[src/rtl/vic_regfile_dbuf_if.sv]
// vic_regfile_dbuf_if: CPU/video bus bundle for the double-buffered VIC register file.
//   Inputs to the register file:  i_VIC_regaddr, i_VIC_data, i_VIC_we, i_VIC_re,
//                                 i_commit, i_status
//   Outputs from the register file: o_VIC_data, o_rvalid, o_err, o_dirty,
//                                 o_commit_done, buffer
//   master: the CPU / frame-timing side driving the register file.
//   slave:  the register file itself.
interface vic_regfile_dbuf_if #(
    parameter int unsigned DATA_W   = 4,
    parameter int unsigned ADDR_W   = 5,
    parameter int unsigned NUM_REGS = 32
);
    logic [ADDR_W-1:0]          i_VIC_regaddr;
    logic [DATA_W-1:0]          i_VIC_data;
    logic                       i_VIC_we;
    logic                       i_VIC_re;
    logic [DATA_W-1:0]          o_VIC_data;
    logic                       o_rvalid;
    logic                       o_err;
    logic                       i_commit;
    logic [NUM_REGS*DATA_W-1:0] i_status;
    logic                       o_dirty;
    logic                       o_commit_done;
    logic [NUM_REGS*DATA_W-1:0] buffer;

    modport master (
        output i_VIC_regaddr, i_VIC_data, i_VIC_we, i_VIC_re, i_commit, i_status,
        input  o_VIC_data, o_rvalid, o_err, o_dirty, o_commit_done, buffer
    );

    modport slave (
        input  i_VIC_regaddr, i_VIC_data, i_VIC_we, i_VIC_re, i_commit, i_status,
        output o_VIC_data, o_rvalid, o_err, o_dirty, o_commit_done, buffer
    );
endinterface

[src/rtl/vic_regfile_dbuf.sv]
// vic_regfile_dbuf: double-buffered VIC register file.
//   The CPU writes/reads a shadow array; i_commit copies the shadow into the
//   active array in one cycle, and the active array drives the flattened
//   buffer to the video pipeline. Registers flagged in RO_MASK are status
//   registers loaded every cycle from i_status into both arrays.
// Ports:
//   i_clk    system clock
//   i_rst_n  asynchronous active-low reset
//   bus      vic_regfile_dbuf_if.slave (address/data/we/re, read data with
//            rvalid/err pulses, commit strobe, status inputs, dirty flag,
//            commit_done pulse, flattened active buffer)
module vic_regfile_dbuf #(
    parameter int unsigned         DATA_W    = 4,
    parameter int unsigned         ADDR_W    = 5,
    parameter int unsigned         NUM_REGS  = 32,
    parameter logic [NUM_REGS-1:0] RO_MASK   = '0,
    parameter bit                  IMMEDIATE = 1'b0
) (
    input  logic                 i_clk,
    input  logic                 i_rst_n,
    vic_regfile_dbuf_if.slave    bus
);
    typedef logic [DATA_W-1:0] reg_t;

    reg_t shadow_q [NUM_REGS];
    reg_t shadow_d [NUM_REGS];
    reg_t active_q [NUM_REGS];
    reg_t active_d [NUM_REGS];

    reg_t rdata_q, rdata_d;
    logic rvalid_q, rvalid_d;
    logic err_q, err_d;
    logic dirty_q, dirty_d;
    logic commit_done_q, commit_done_d;

    logic [NUM_REGS-1:0]        sel;
    logic                       in_range;
    logic                       ro_hit;
    logic                       wr_ok;
    reg_t                       rd_val;
    logic [NUM_REGS*DATA_W-1:0] buffer_w;

    // One-hot address decode; an address >= NUM_REGS selects nothing.
    always_comb begin
        sel    = '0;
        rd_val = '0;
        for (int unsigned i = 0; i < NUM_REGS; i++) begin
            sel[i] = (bus.i_VIC_regaddr == ADDR_W'(i));
            if (sel[i]) begin
                rd_val = shadow_q[i];
            end
        end
        in_range = |sel;
        ro_hit   = |(sel & RO_MASK);
        wr_ok    = bus.i_VIC_we && in_range && !ro_hit;
    end

    // Commit copies the post-write shadow, so a write in the commit cycle is
    // included. Status registers bypass both the CPU write and the commit.
    always_comb begin
        for (int unsigned i = 0; i < NUM_REGS; i++) begin
            shadow_d[i] = shadow_q[i];
            active_d[i] = active_q[i];
            if (RO_MASK[i]) begin
                shadow_d[i] = bus.i_status[i*DATA_W +: DATA_W];
                active_d[i] = bus.i_status[i*DATA_W +: DATA_W];
            end else begin
                if (wr_ok && sel[i]) begin
                    shadow_d[i] = bus.i_VIC_data;
                end
                if (bus.i_commit && !IMMEDIATE) begin
                    active_d[i] = shadow_d[i];
                end
            end
        end
    end

    // Reads sample shadow_q, which gives read-before-write on a same-address
    // we+re cycle.
    always_comb begin
        rdata_d       = rdata_q;
        rvalid_d      = bus.i_VIC_re;
        err_d         = (bus.i_VIC_we && (!in_range || ro_hit)) ||
                        (bus.i_VIC_re && !in_range);
        commit_done_d = bus.i_commit;
        if (bus.i_VIC_re) begin
            rdata_d = rd_val;
        end
        dirty_d = dirty_q;
        if (IMMEDIATE || bus.i_commit) begin
            dirty_d = 1'b0;
        end else if (wr_ok) begin
            dirty_d = 1'b1;
        end
    end

    always_ff @(posedge i_clk or negedge i_rst_n) begin
        if (!i_rst_n) begin
            for (int unsigned i = 0; i < NUM_REGS; i++) begin
                shadow_q[i] <= '0;
                active_q[i] <= '0;
            end
            rdata_q       <= '0;
            rvalid_q      <= 1'b0;
            err_q         <= 1'b0;
            dirty_q       <= 1'b0;
            commit_done_q <= 1'b0;
        end else begin
            for (int unsigned i = 0; i < NUM_REGS; i++) begin
                shadow_q[i] <= shadow_d[i];
                active_q[i] <= active_d[i];
            end
            rdata_q       <= rdata_d;
            rvalid_q      <= rvalid_d;
            err_q         <= err_d;
            dirty_q       <= dirty_d;
            commit_done_q <= commit_done_d;
        end
    end

    always_comb begin
        buffer_w = '0;
        for (int unsigned i = 0; i < NUM_REGS; i++) begin
            buffer_w[i*DATA_W +: DATA_W] = IMMEDIATE ? shadow_q[i] : active_q[i];
        end
    end

    assign bus.buffer        = buffer_w;
    assign bus.o_VIC_data    = rdata_q;
    assign bus.o_rvalid      = rvalid_q;
    assign bus.o_err         = err_q;
    assign bus.o_dirty       = dirty_q;
    assign bus.o_commit_done = commit_done_q;

endmodule

[src/flat_wrapper.sv]
// flat-port wrapper written by rule: the top's interface ports become plain ports
module vic_regfile_dbuf_flat 
#(
    parameter int unsigned         DATA_W    = 4,
    parameter int unsigned         ADDR_W    = 5,
    parameter int unsigned         NUM_REGS  = 32,
    parameter logic [NUM_REGS-1:0] RO_MASK   = '0,
    parameter bit                  IMMEDIATE = 1'b0
)
  (i_clk, i_rst_n, bus_i_VIC_regaddr, bus_i_VIC_data, bus_i_VIC_we, bus_i_VIC_re, bus_i_commit, bus_i_status, bus_o_VIC_data, bus_o_rvalid, bus_o_err, bus_o_dirty, bus_o_commit_done, bus_buffer);
  vic_regfile_dbuf_if #(.DATA_W(DATA_W), .ADDR_W(ADDR_W), .NUM_REGS(NUM_REGS)) bus_i ();
  input  logic i_clk;
  input  logic i_rst_n;
  input wire logic [$bits(bus_i.i_VIC_regaddr)-1:0] bus_i_VIC_regaddr;
  input wire logic [$bits(bus_i.i_VIC_data)-1:0] bus_i_VIC_data;
  input wire logic [$bits(bus_i.i_VIC_we)-1:0] bus_i_VIC_we;
  input wire logic [$bits(bus_i.i_VIC_re)-1:0] bus_i_VIC_re;
  input wire logic [$bits(bus_i.i_commit)-1:0] bus_i_commit;
  input wire logic [$bits(bus_i.i_status)-1:0] bus_i_status;
  output wire logic [$bits(bus_i.o_VIC_data)-1:0] bus_o_VIC_data;
  output wire logic [$bits(bus_i.o_rvalid)-1:0] bus_o_rvalid;
  output wire logic [$bits(bus_i.o_err)-1:0] bus_o_err;
  output wire logic [$bits(bus_i.o_dirty)-1:0] bus_o_dirty;
  output wire logic [$bits(bus_i.o_commit_done)-1:0] bus_o_commit_done;
  output wire logic [$bits(bus_i.buffer)-1:0] bus_buffer;
  assign bus_i.i_VIC_regaddr = bus_i_VIC_regaddr;
  assign bus_i.i_VIC_data = bus_i_VIC_data;
  assign bus_i.i_VIC_we = bus_i_VIC_we;
  assign bus_i.i_VIC_re = bus_i_VIC_re;
  assign bus_i.i_commit = bus_i_commit;
  assign bus_i.i_status = bus_i_status;
  assign bus_o_VIC_data = bus_i.o_VIC_data;
  assign bus_o_rvalid = bus_i.o_rvalid;
  assign bus_o_err = bus_i.o_err;
  assign bus_o_dirty = bus_i.o_dirty;
  assign bus_o_commit_done = bus_i.o_commit_done;
  assign bus_buffer = bus_i.buffer;
  vic_regfile_dbuf #(.DATA_W(DATA_W), .ADDR_W(ADDR_W), .NUM_REGS(NUM_REGS), .RO_MASK(RO_MASK), .IMMEDIATE(IMMEDIATE)) u_core (.i_clk(i_clk), .i_rst_n(i_rst_n), .bus(bus_i));
endmodule
[config.mk]
export PLATFORM = asap7
export DESIGN_NAME = vic_regfile_dbuf_flat
export DESIGN_NICKNAME = d
export VERILOG_FILES = /design/src/rtl/vic_regfile_dbuf_if.sv /design/src/rtl/vic_regfile_dbuf.sv /design/src/flat_wrapper.sv
export SDC_FILE = /design/constraint.sdc
export NUM_CORES = 1
export LEC_CHECK = 0
export BUFFER_PORTS_ARGS = -buffer_cell BUFx4_ASAP7_75t_R
export CAP_MARGIN = 5
export CELL_PAD_IN_SITES_DETAIL_PLACEMENT = 1
export CELL_PAD_IN_SITES_GLOBAL_PLACEMENT = 1
export CORE_MARGIN = 1.2
export CORE_UTILIZATION = 49
export CORNER = BC
export DETAILED_ROUTE_END_ITERATION = 12
export PLACE_DENSITY_LB_ADDON = 0.1
export SETUP_SLACK_MARGIN = 5.0
export SLEW_MARGIN = 40
export SYNTH_ARGS = -nofsm -noshare
export SYNTH_HDL_FRONTEND = slang
export SYNTH_SLANG_ARGS = --single-unit
[constraint.sdc]
# times in ps, capacitances in fF
create_clock -name i_clk -period 360 [get_ports i_clk]
set_clock_uncertainty 15 [all_clocks]
set_input_delay 72 -clock i_clk [delete_from_list [all_inputs] [get_ports i_clk]]
set_output_delay 72 -clock i_clk [all_outputs]
set_load 2 [all_outputs]
## Yosys cells after proc, flatten, opt, wreduce, memory -nomap -nowiden

Index checks and enable logic that the tools add are counted.

- Bits in registers: 264
- Output and inout port bits: 136
- Logic and storage cells: 206

- Equality and inequality tests: 31
- Muxes and demuxes: 66
- Reduce and logical (&&, ||, !) cells: 40

Operators with widths:

| operator | count |
|---|---|
| two-way mux 4 bit | 64 |
| equality test 5 bit (second input constant) | 16 |
| equality test 5 x 4 -> 1 bit (second input constant) | 8 |
| logical AND 1 bit | 35 |
| OR reduction 32 bit | 1 |
| equality test 5 x 3 -> 1 bit (second input constant) | 4 |
| equality test 5 x 2 -> 1 bit (second input constant) | 2 |
| equality test 5 x 1 -> 1 bit (second input constant) | 1 |
| logical NOT 5 bit | 1 |
| two-way mux 1 bit | 2 |
| nonzero test 2 bit | 1 |
| logical NOT 1 bit | 1 |
| logical OR 1 bit | 1 |

## Longest topological paths before layout

Gate-level depths: netlist of run 1.

- Depth in word-level cells: 33
- Gate-level depth with buffers: 10
- Depth with buffers taken out: 6

## Worst setup path after synthesis of run 1

Ideal clock, no wire load.

- Path kind: input -> register
- Start: input bus_i_VIC_regaddr[2]
- End: register u_core.active_q, in the netlist u_core.bus.buffer[98]
- Arrival time: 227.0 ps
- Slack: 103.4 ps
- Stages: 10
- Buffers on the path: 4
- Path through: BUFx6f OR2x2 BUFx6f OR2x2 BUFx6f OR3x1 BUFx6f NAND2x1 OA21x2 AO21x2

RTL lines:

| what | RTL line | RTL |
|---|---|---|
| from (decl) | flat_wrapper.sv:14 | `input wire logic [$bits(bus_i.i_VIC_regaddr)-1:0] bus_i_VIC_regaddr;` |
| to (signal, indexed assignment) | vic_regfile_dbuf.sv:111 | `active_q[i] <= active_d[i];` |
| to (decl) | vic_regfile_dbuf.sv:27 | `reg_t active_q [NUM_REGS];` |

==> flow_summary_export.csv, run 1 <==
group,metric,value,unit
clocking,ctsRootBufferMaster,"BUFx4",
placement,port_buffers,148,
clocking,clock_tree.buffer_depth,3,
worst_setup_path,path_max_fanout,20,
die,floorplan.die.width,21.7,microns
synth,synth.yosys.warnings,1,
finish,layout.cell_area.non_filler,215,sq um
route,num_vias,12900,
outcome,status,"completed",
synth,synth-seq-cells,263,
sta,drv_slew,0,
grt,grtUsageTotal,0.116,
route,dr.first_iter.drc_count,434,
finish,net_count_reported_at_finish,1727,
clocking,cts_htree_levels,1,
run,drv_cap,0,
pwr,power.density,14000,nW/um^2
pwr,power_switching_share,0.295,
pwr,power_frac_clock,0.297,
sta,final_setup_violations,0,
hold_path,class_of_the_worst_hold_path,"input port to register",
finish,final.fill_count,2605,
worst_setup_path,worst-r2r-cell-count,6,
die,placementRows,70,
hold_path,worst_hold_path.num_cells,1,
pwr,max-vdd-ir-drop,3360,uV
worst_setup_path,worst-setup-path-type,"input port to register",
clocking,path_clk_slew,12,ps
worst_setup_path,timing.critical_path.arrival,289,ps
clocking,clkSinkCount,263,
worst_setup_path,critical_path.endpoint_type,"register",
die,initial_utilization,0.502,
pwr,power_switching,884,uW
die,coreArea,362,sq um
synth,synth_cell_types,33,
route,wirelength,4570,microns
pwr,total_leakage_power,0.105,uW
clocking,cts-buffers-inserted,29,
grt,grt_start_max_net_pins,68,
grt,grt_overflow_total,0,
die,number_of_top_level_design_ports,278,
sta,finalCritPeriodShare,0.685,
synth,asyncSetResetFlopFracSynth,1.00,
route,drc,0,
die,die_area,469,sq um
sta,slew_headroom,0.368,
route,count_of_antenna_violating_nets_left_after_detailed_routing,0,
synth,synth_top_cells_by_count,"263 x DFFASRHQNx1, 144 x INVx1, 140 x OA21x2",
pwr,pwr-share-seq,0.460,
sta,period_needed,246,ps
clocking,cts_tree,"done",
route,drt-wirelength-per-cell,2.62,microns
clocking,postCtsResizedCells,0,
pwr,comb_power_share,0.243,
synth,synth.yosys.seq_area_share,0.549,
synth,dominantRegCellSynth,"DFFASRHQNx1",
finish,synthToLayoutAreaGrowth,18.0,%
sta,max_slew.worst_pin.slew,202,ps
clocking,worstSkewPairLatency,76,ps
synth,ys_top_cells_by_area,"DFFASRHQNx1 55%, OA21x2 7.9%, NAND2x1 6.6%",
placement,routabilityCongestion,0.593,
synth,synthDominantAreaCellType,"DFFASRHQNx1",
finish,layout.core_utilization,0.592,
synth,netlist_area,182,sq um
synth,post_synth_inst_count,1221,
sta,grt_setup_unrepaired,"no",
sta,hold_viol_final,0,
route,via_per_inst,7.40,
finish,antenna-diode-count,0,
clocking,cts_post_setup_buffers_inserted,0,
worst_setup_path,required_time_at_the_worst_slack_endpoint,403,ps
grt,grt_first_pass_wirelength,6900,microns
sta,fmaxAchievable,4060,MHz
finish,post_route_cells_drive_above_1_share,0.266,
synth,syn_area_per_cell,0.149,sq um
placement,dp_hpwl,3290,microns
placement,area_of_placed_instances,207,sq um
synth,cell_with_the_most_instances_after_synthesis,"DFFASRHQNx1",
grt,grt_pass1_vias,11800,
clocking,cts_hold_repair.buffers,5,
route,drt_first_pass_iters,5,
pwr,internal-power,2110,uW
die,die_h,21.7,microns
worst_setup_path,setup.worst_path.start_class,"input port",
synth,netlist.area_leader.share,0.549,
sta,setup_total_negative_slack,0,ps
## critical path, cell delays in order
cell and delay, ps:
BUFx4 24, INVx1 17, BUFx3 22, OR3x1 46
OR3x1 47, NAND2x1 15, OA21x2 20, OA21x2 16
## power groups by stage
stage	clock (uW)	sequential [uW]	combinational (uW)
final	891	1380	726
after global routing	931	1380	763
after CTS	899	1380	730
after detailed placement	0	1390	725
after global placement	0	1390	718
after floorplan	0	1360	513
## per-layer routing
layer  vias to the layer above  GRT usage  routed length (microns)
M5                           0     0.0227                      136
M6                           0          0                        0
M1                        4471          -                        -
M3                         891      0.247                     2350
M4                         148     0.0248                      468
M2                        7409      0.273                     1620
M7                           -          0                        0
## registers in the layout, summed over array words and instances (netlist names)
| name | count |
|---|---|
| u_core.bus.buffer | 128 |
| u_core.shadow_q | 128 |
| u_core.bus.o_VIC_data | 4 |
| u_core.bus.o_dirty | 1 |
| u_core.bus.o_commit_done | 1 |
| u_core.bus.o_rvalid | 1 |
## area by class of cell
cell class | count | area [sq um] | area share
multi-input combinational | 710 | 67.8 | 0.316
tie | 264 | 11.5 | 0.0538
tap | 140 | 4.08 | 0.0190
clock inverter | 1 | 0.0729 | 0.000340
inverter | 145 | 6.36 | 0.0296
timing repair buffer | 172 | 17.6 | 0.0819
clock buffer | 50 | 7.38 | 0.0344
sequential | 263 | 99.7 | 0.465
## through the flow
step / power (uW) / cells / worst slack (ps) / hold slack [ps]
finish: 2990 / 1745 / 114 / 2.97
global route: 3080 / 1745 / 111 / 2.00
CTS: 3000 / 1745 / 118 / 3.52
detailed placement: 2120 / 1689 / 49.0 / 26.6
global placement: 2110 / 1689 / 50.8 / 26.7
floorplan: 1870 / 1483 / 103 / 22.2
## path summary, 6_finish.rpt
kind,start,slack [ps],to
setup / recovery,bus_i_VIC_regaddr[3],114,u_core.bus.buffer[104]
hold / removal,bus_i_commit,3,u_core.bus.o_commit_done
setup reg to reg,u_core.shadow_q[7],175,u_core.bus.o_VIC_data[3]
hold reg to reg,u_core.bus.o_VIC_data[0],28,u_core.bus.o_VIC_data[0]
max in group asynchronous,i_rst_n,189,u_core.bus.buffer[54]
min in group asynchronous,i_rst_n,11,u_core.shadow_q[5]
## cell families after synthesis
| family | count (synthesis) | synth area share |
|---|---|---|
| AOI/OAI and AO/OA | 311 | 0.175 |
| other | 2 | 0.000481 |
| DFF | 263 | 0.549 |
| buffers and inverters | 246 | 0.0777 |
| and+or+nand+nor | 399 | 0.199 |
## layout by cell type, fill, tap and decap left out, types with 16 or more instances in the layout
cell type	n
OR3x1	71
TIEHIx1	263
INVx1	144
BUFx8	31
OA21x2	140
BUFx4	149
DFFASRHQNx1	263
NAND2x1	137
AO21x1	119
OR2x2	16
BUFx2	18
NOR2x1	125
OA33x2	21
Power figures use the tool's default switching activity.
==> run 2, diff against run 1 <==
--- a/config.mk
+++ b/config.mk
@@ -10,7 +10,7 @@
 export CELL_PAD_IN_SITES_DETAIL_PLACEMENT = 1
 export CELL_PAD_IN_SITES_GLOBAL_PLACEMENT = 1
 export CORE_MARGIN = 1.2
-export CORE_UTILIZATION = 49
+export CORE_UTILIZATION = 45
 export CORNER = BC
 export DETAILED_ROUTE_END_ITERATION = 12
 export PLACE_DENSITY_LB_ADDON = 0.1
==> constraint.sdc (replaced) <==
# times in ps, capacitances in fF
create_clock -name i_clk -period 260 [get_ports i_clk]
set_clock_uncertainty 15 [all_clocks]
set_input_delay 52 -clock i_clk [delete_from_list [all_inputs] [get_ports i_clk]]
set_output_delay 52 -clock i_clk [all_outputs]
set_load 2 [all_outputs]
==> flow_summary_export.csv, run 2 (same netlist as run 1, synthesis figures left out) <==
group,metric,value,unit
sta,final_setup_violations,0,
sta,setup_total_negative_slack,0,ps
die,number_of_top_level_design_ports,278,
finish,post_route_cells_drive_above_1_share,0.289,
worst_setup_path,path_max_fanout,2,
run,drv_cap,0,
hold_path,class_of_the_worst_hold_path,"input port to register",
route,via_per_inst,7.21,
grt,grt_first_pass_wirelength,7060,microns
route,count_of_antenna_violating_nets_left_after_detailed_routing,0,
sta,finalCritPeriodShare,0.858,
clocking,ctsRootBufferMaster,"BUFx4",
die,floorplan.die.width,22.5,microns
placement,dp_hpwl,3390,microns
finish,synthToLayoutAreaGrowth,21.0,%
sta,grt_setup_unrepaired,"no",
sta,hold_viol_final,0,
route,drt_first_pass_iters,4,
grt,gr-usage-m2,0.258,
clocking,path_clk_slew,12,ps
die,die_area,506,sq um
die,die_h,22.5,microns
worst_setup_path,worst-setup-path-type,"register to primary output",
pwr,total_leakage_power,0.111,uW
clocking,clkSinkCount,263,
grt,m4_usage,0.0259,
grt,grt_start_max_net_pins,55,
worst_setup_path,critical_path.endpoint_type,"primary output",
clocking,cts_tree,"done",
worst_setup_path,worst_path_max_delay_cell,"DFFASRHQNx1",
grt,grt_pass1_vias,12000,
worst_setup_path,critical_path.startpoint,"u_core.bus.o_VIC_data[1]",
pwr,max-vdd-ir-drop,4480,uV
sta,max_slew.worst_pin.slew,145,ps
outcome,status,"completed",
clocking,clock_tree.buffer_depth,3,
grt,grt_overflow_total,0,
route,dr.first_iter.drc_count,334,
worst_setup_path,crit_path_cell_trace,"INVx1 > BUFx4",
grt,gr-max-usage-layer,"M2",
route,drt-wirelength-per-cell,2.60,microns
route,drc,0,
worst_setup_path,required_time_at_the_worst_slack_endpoint,193,ps
sta,drv_slew,0,
route,wirelength,4690,microns
sta,slew_headroom,0.546,
die,initial_utilization,0.460,
finish,post_layout_nonfiller_instances,1802,
route,num_vias,13000,
finish,net_count_reported_at_finish,1780,
grt,grtUsageTotal,0.110,
worst_setup_path,timing.critical_path.arrival,156,ps
die,coreArea,395,sq um
clocking,cts-buffers-inserted,30,
placement,routabilityCongestion,0.586,
hold_path,timing.hold.worst.start,"bus_i_commit",
clocking,cts_post_setup_buffers_inserted,0,
placement,port_buffers,148,
die,placementRows,73,
clocking,cts_htree_levels,1,
sta,period_needed,223,ps
finish,final_cell_mix,"263 x DFFASRHQNx1, 263 x TIEHIx1, 149 x BUFx4",
grt,grt.m3_usage,0.229,
placement,dp_cells,1737,
worst_setup_path,setup.worst_path.start_class,"register",
pwr,power.density,19100,nW/um^2
worst_setup_path,critical_path.reg2reg.startpoint,"u_core.shadow_q[7]",
sta,fmaxAchievable,4480,MHz
finish,antenna-diode-count,0,
worst_setup_path,slowest_delay,50,ps
clocking,worstSkewPairLatency,77,ps
==> run 2: layout make-up <==
| class | instances | area [sq um] |
|---|---|---|
| clock buffers | 49 | 7.57 |
| clock inverters | 1 | 0.0729 |
| inverters | 145 | 6.36 |
| well taps | 146 | 4.26 |
| fillers | 2709 | 175 |
| flip-flops and latches | 263 | 99.7 |
| repair buffers | 224 | 22.6 |
| multi-input cells | 710 | 67.8 |
| tie cells | 264 | 11.5 |
==> run 2: power breakdown <==
group	switching [uW]	internal, uW	leakage, uW
logic	488	541	0.0715
clock network	538	737	0.00650
registers	215	1690	0.0326
total	1240	2970	0.111
==> run 2: path summary, 6_finish.rpt <==
kind                       slack [ps]                       end  cells after the start
max                                37         bus_o_VIC_data[1]                      2
min                                 5  u_core.bus.o_commit_done                      3
max reg2reg                        78  u_core.bus.o_VIC_data[3]                      6
min reg2reg                        28  u_core.bus.o_VIC_data[0]                      1
max in group asynchronous         144     u_core.bus.buffer[26]                      6
min in group asynchronous          16       u_core.shadow_q[44]                      5
==> run 2: timing repair <==
action / CTS / global route
endpoints found under the hold margin: 247 / 6
hold buffers: 10 / 5
endpoints found under the setup margin: 0 / 0
resized for setup: 0 / 0
==> run 2: critical path, delay by kind of cell (launching register included) <==
| family | cells | cell delay (ps) |
|---|---|---|
| DFF | 1 | 50 |
| buffers and inverters | 2 | 29 |
==> run 2: through the flow <==
stage | hold slack [ps] | setup slack (ps) | util | instance area, sq um | total power [uW]
after global routing | 0.476 | 29.3 | 0.557 | 220 | 4330
after detailed placement | 27.2 | -0.810 | 0.535 | 211 | 2950
final | 5.04 | 36.9 | 0.557 | 220 | 4210
after CTS | 1.14 | 33.9 | 0.556 | 220 | 4220
after floorplan | 20.1 | 23.4 | - | 193 | 2590
after global placement | 26.8 | 1.68 | 0.535 | 211 | 2950
==> run 2: metal layers <==
metal | wire, microns | vias to the layer above
M3 | 2380 | 766
M6 | 0 | 0
M4 | 392 | 155
M5 | 169 | 0
M2 | 1760 | 7504
M7 | 0 | -
M1 | - | 4575
==> run 3, diff against run 2 <==
--- a/config.mk
+++ b/config.mk
@@ -14,6 +14,7 @@
 export CORNER = BC
 export DETAILED_ROUTE_END_ITERATION = 12
 export PLACE_DENSITY_LB_ADDON = 0.1
+export RECOVER_POWER = 25
 export SETUP_SLACK_MARGIN = 5.0
 export SLEW_MARGIN = 40
 export SYNTH_ARGS = -nofsm -noshare
==> constraint.sdc (replaced) <==
# times in ps, capacitances in fF
create_clock -name i_clk -period 240 [get_ports i_clk]
set_clock_uncertainty 15 [all_clocks]
set_input_delay 48 -clock i_clk [delete_from_list [all_inputs] [get_ports i_clk]]
set_output_delay 48 -clock i_clk [all_outputs]
set_load 2 [all_outputs]
==> flow_summary_export.csv, run 3 (same netlist as run 1, synthesis figures left out) <==
group,metric,value,unit
outcome,status,"completed",
sta,max_slew.worst_pin.slew,175,ps
grt,grt_overflow_total,0,
route,wl_m4,413,microns
worst_setup_path,critical_path.endpoint_type,"primary output",
grt,grt_first_pass_wirelength,7160,microns
sta,finalCritPeriodShare,0.910,
clocking,worstSkewPairLatency,78,ps
worst_setup_path,setup.worst_path.start_class,"register",
route,m2Wirelength,1780,microns
worst_setup_path,worst_path_max_delay_cell,"DFFASRHQNx1",
hold_path,class_of_the_worst_hold_path,"input port to register",
route,num_vias,13300,
worst_setup_path,timing.critical_path.arrival,155,ps
run,drv_cap,0,
die,placementRows,73,
die,number_of_top_level_design_ports,278,
clocking,cts_htree_levels,1,
clocking,postCtsResizedCells,0,
sta,grt_setup_unrepaired,"no",
worst_setup_path,path_max_fanout,2,
sta,period_needed,218,ps
clocking,cts_tree,"done",
route,count_of_antenna_violating_nets_left_after_detailed_routing,0,
grt,grt_pass1_vias,12200,
sta,drv_slew,0,
route,via_per_inst,7.19,
sta,setup_ws,21.6,ps
route,wirelength,4800,microns
finish,layout.core_utilization,0.569,
placement,routabilityCongestion,0.591,
placement,port_buffers,148,
finish,post_layout_nonfiller_instances,1848,
finish,final_cell_mix,"263 x DFFASRHQNx1, 263 x TIEHIx1, 149 x BUFx4",
clocking,ctsRootBufferMaster,"BUFx4",
die,coreArea,395,sq um
route,drt-wirelength-per-cell,2.60,microns
worst_setup_path,required_time_at_the_worst_slack_endpoint,177,ps
pwr,power.density,20800,nW/um^2
placement,dp_hpwl,3480,microns
placement,dp_cells,1780,
die,initial_utilization,0.460,
sta,slew_headroom,0.453,
clocking,clock_tree.buffer_depth,3,
clocking,clkSinkCount,263,
pwr,max-vdd-ir-drop,5870,uV
finish,post_route_cells_drive_above_1_share,0.308,
route,drc,0,
finish,antenna-diode-count,0,
sta,fmaxAchievable,4580,MHz
clocking,path_clk_slew,14,ps
clocking,cts-buffers-inserted,30,
route,m3_wirelength,2460,microns
sta,hold_viol_final,0,
worst_setup_path,slowest_delay,48,ps
finish,synthToLayoutAreaGrowth,23.7,%
sta,final_setup_violations,0,
finish,net_count_reported_at_finish,1823,
pwr,total_leakage_power,0.117,uW
hold_path,worst_hold_path.num_cells,4,
die,floorplan.die.width,22.5,microns
route,drt_first_pass_iters,6,
placement,place_ws,-13.8,ps
worst_setup_path,worst-setup-path-type,"register to primary output",
route,highest_layer,"M5",
route,dr.first_iter.drc_count,416,
die,die_h,22.5,microns
worst_setup_path,worst-r2r-cell-count,5,
worst_setup_path,crit_path_cell_trace,"INVx1 > BUFx4",
die,die_area,506,sq um
finish,final.fill_count,2747,
grt,grtUsageTotal,0.112,
finish,area_used_by_multi_input_combinational_logic,67.8,sq um
finish,seqCellArea,99.7,sq um
sta,setup_total_negative_slack,0,ps
grt,grt_start_max_net_pins,56,
## run 3: final timing paths
check,slack [ps],start,to
setup / recovery,22,u_core.bus.buffer[40],bus_buffer[40]
setup reg to reg,54,u_core.shadow_q[90],u_core.bus.o_VIC_data[2]
max in group asynchronous,123,i_rst_n,u_core.bus.buffer[82]
hold reg to reg,28,u_core.bus.o_VIC_data[1],u_core.bus.o_VIC_data[1]
min in group asynchronous,13,i_rst_n,u_core.bus.buffer[118]
hold / removal,7,bus_i_VIC_we,u_core.bus.o_dirty
## run 3: cell type report
type                            instances  share of cell area
Multi-Input combinational cell        710               0.302
Sequential cell                       263               0.443
Clock buffer                           51              0.0368
Inverter                              145              0.0283
Tap cell                              146              0.0189
Tie cell                              264              0.0514
Clock inverter                          2            0.000713
Timing Repair Buffer                  267               0.119
## run 3: power by group
group / total (uW) / switching, uW / internal, uW
combinational: 1130 / 535 / 600
clock: 1480 / 596 / 887
sequential: 2070 / 233 / 1830
## run 3: layer usage
metal / up-vias / global-route usage
M6: 0 / 0
M2: 7644 / 0.264
M7: - / 0
M3: 838 / 0.237
M1: 4664 / -
M4: 140 / 0.0197
M5: 0 / 0.0235
## run 3: metrics by stage
stage / cell area (sq um) / power, uW / hold slack, ps
after floorplan: 193 / 2800 / 16.1
after global placement: 216 / 3220 / 26.6
after detailed placement: 216 / 3230 / 26.4
after CTS: 225 / 4700 / 0.824
after global routing: 225 / 4820 / 1.79
final: 225 / 4680 / 6.54
## run 3: worst max-delay path, delay by kind of cell (launching register included)
| kind | cells | cell delay [ps] |
|---|---|---|
| buffers and inverters | 2 | 28 |
| DFF | 1 | 48 |
## run 3: what timing repair did
action / in CTS / in global routing
hold endpoints to repair: 128 / 1
endpoints found under the setup margin: 0 / 0
hold buffers: 14 / 1
setup buffers: 0 / 0
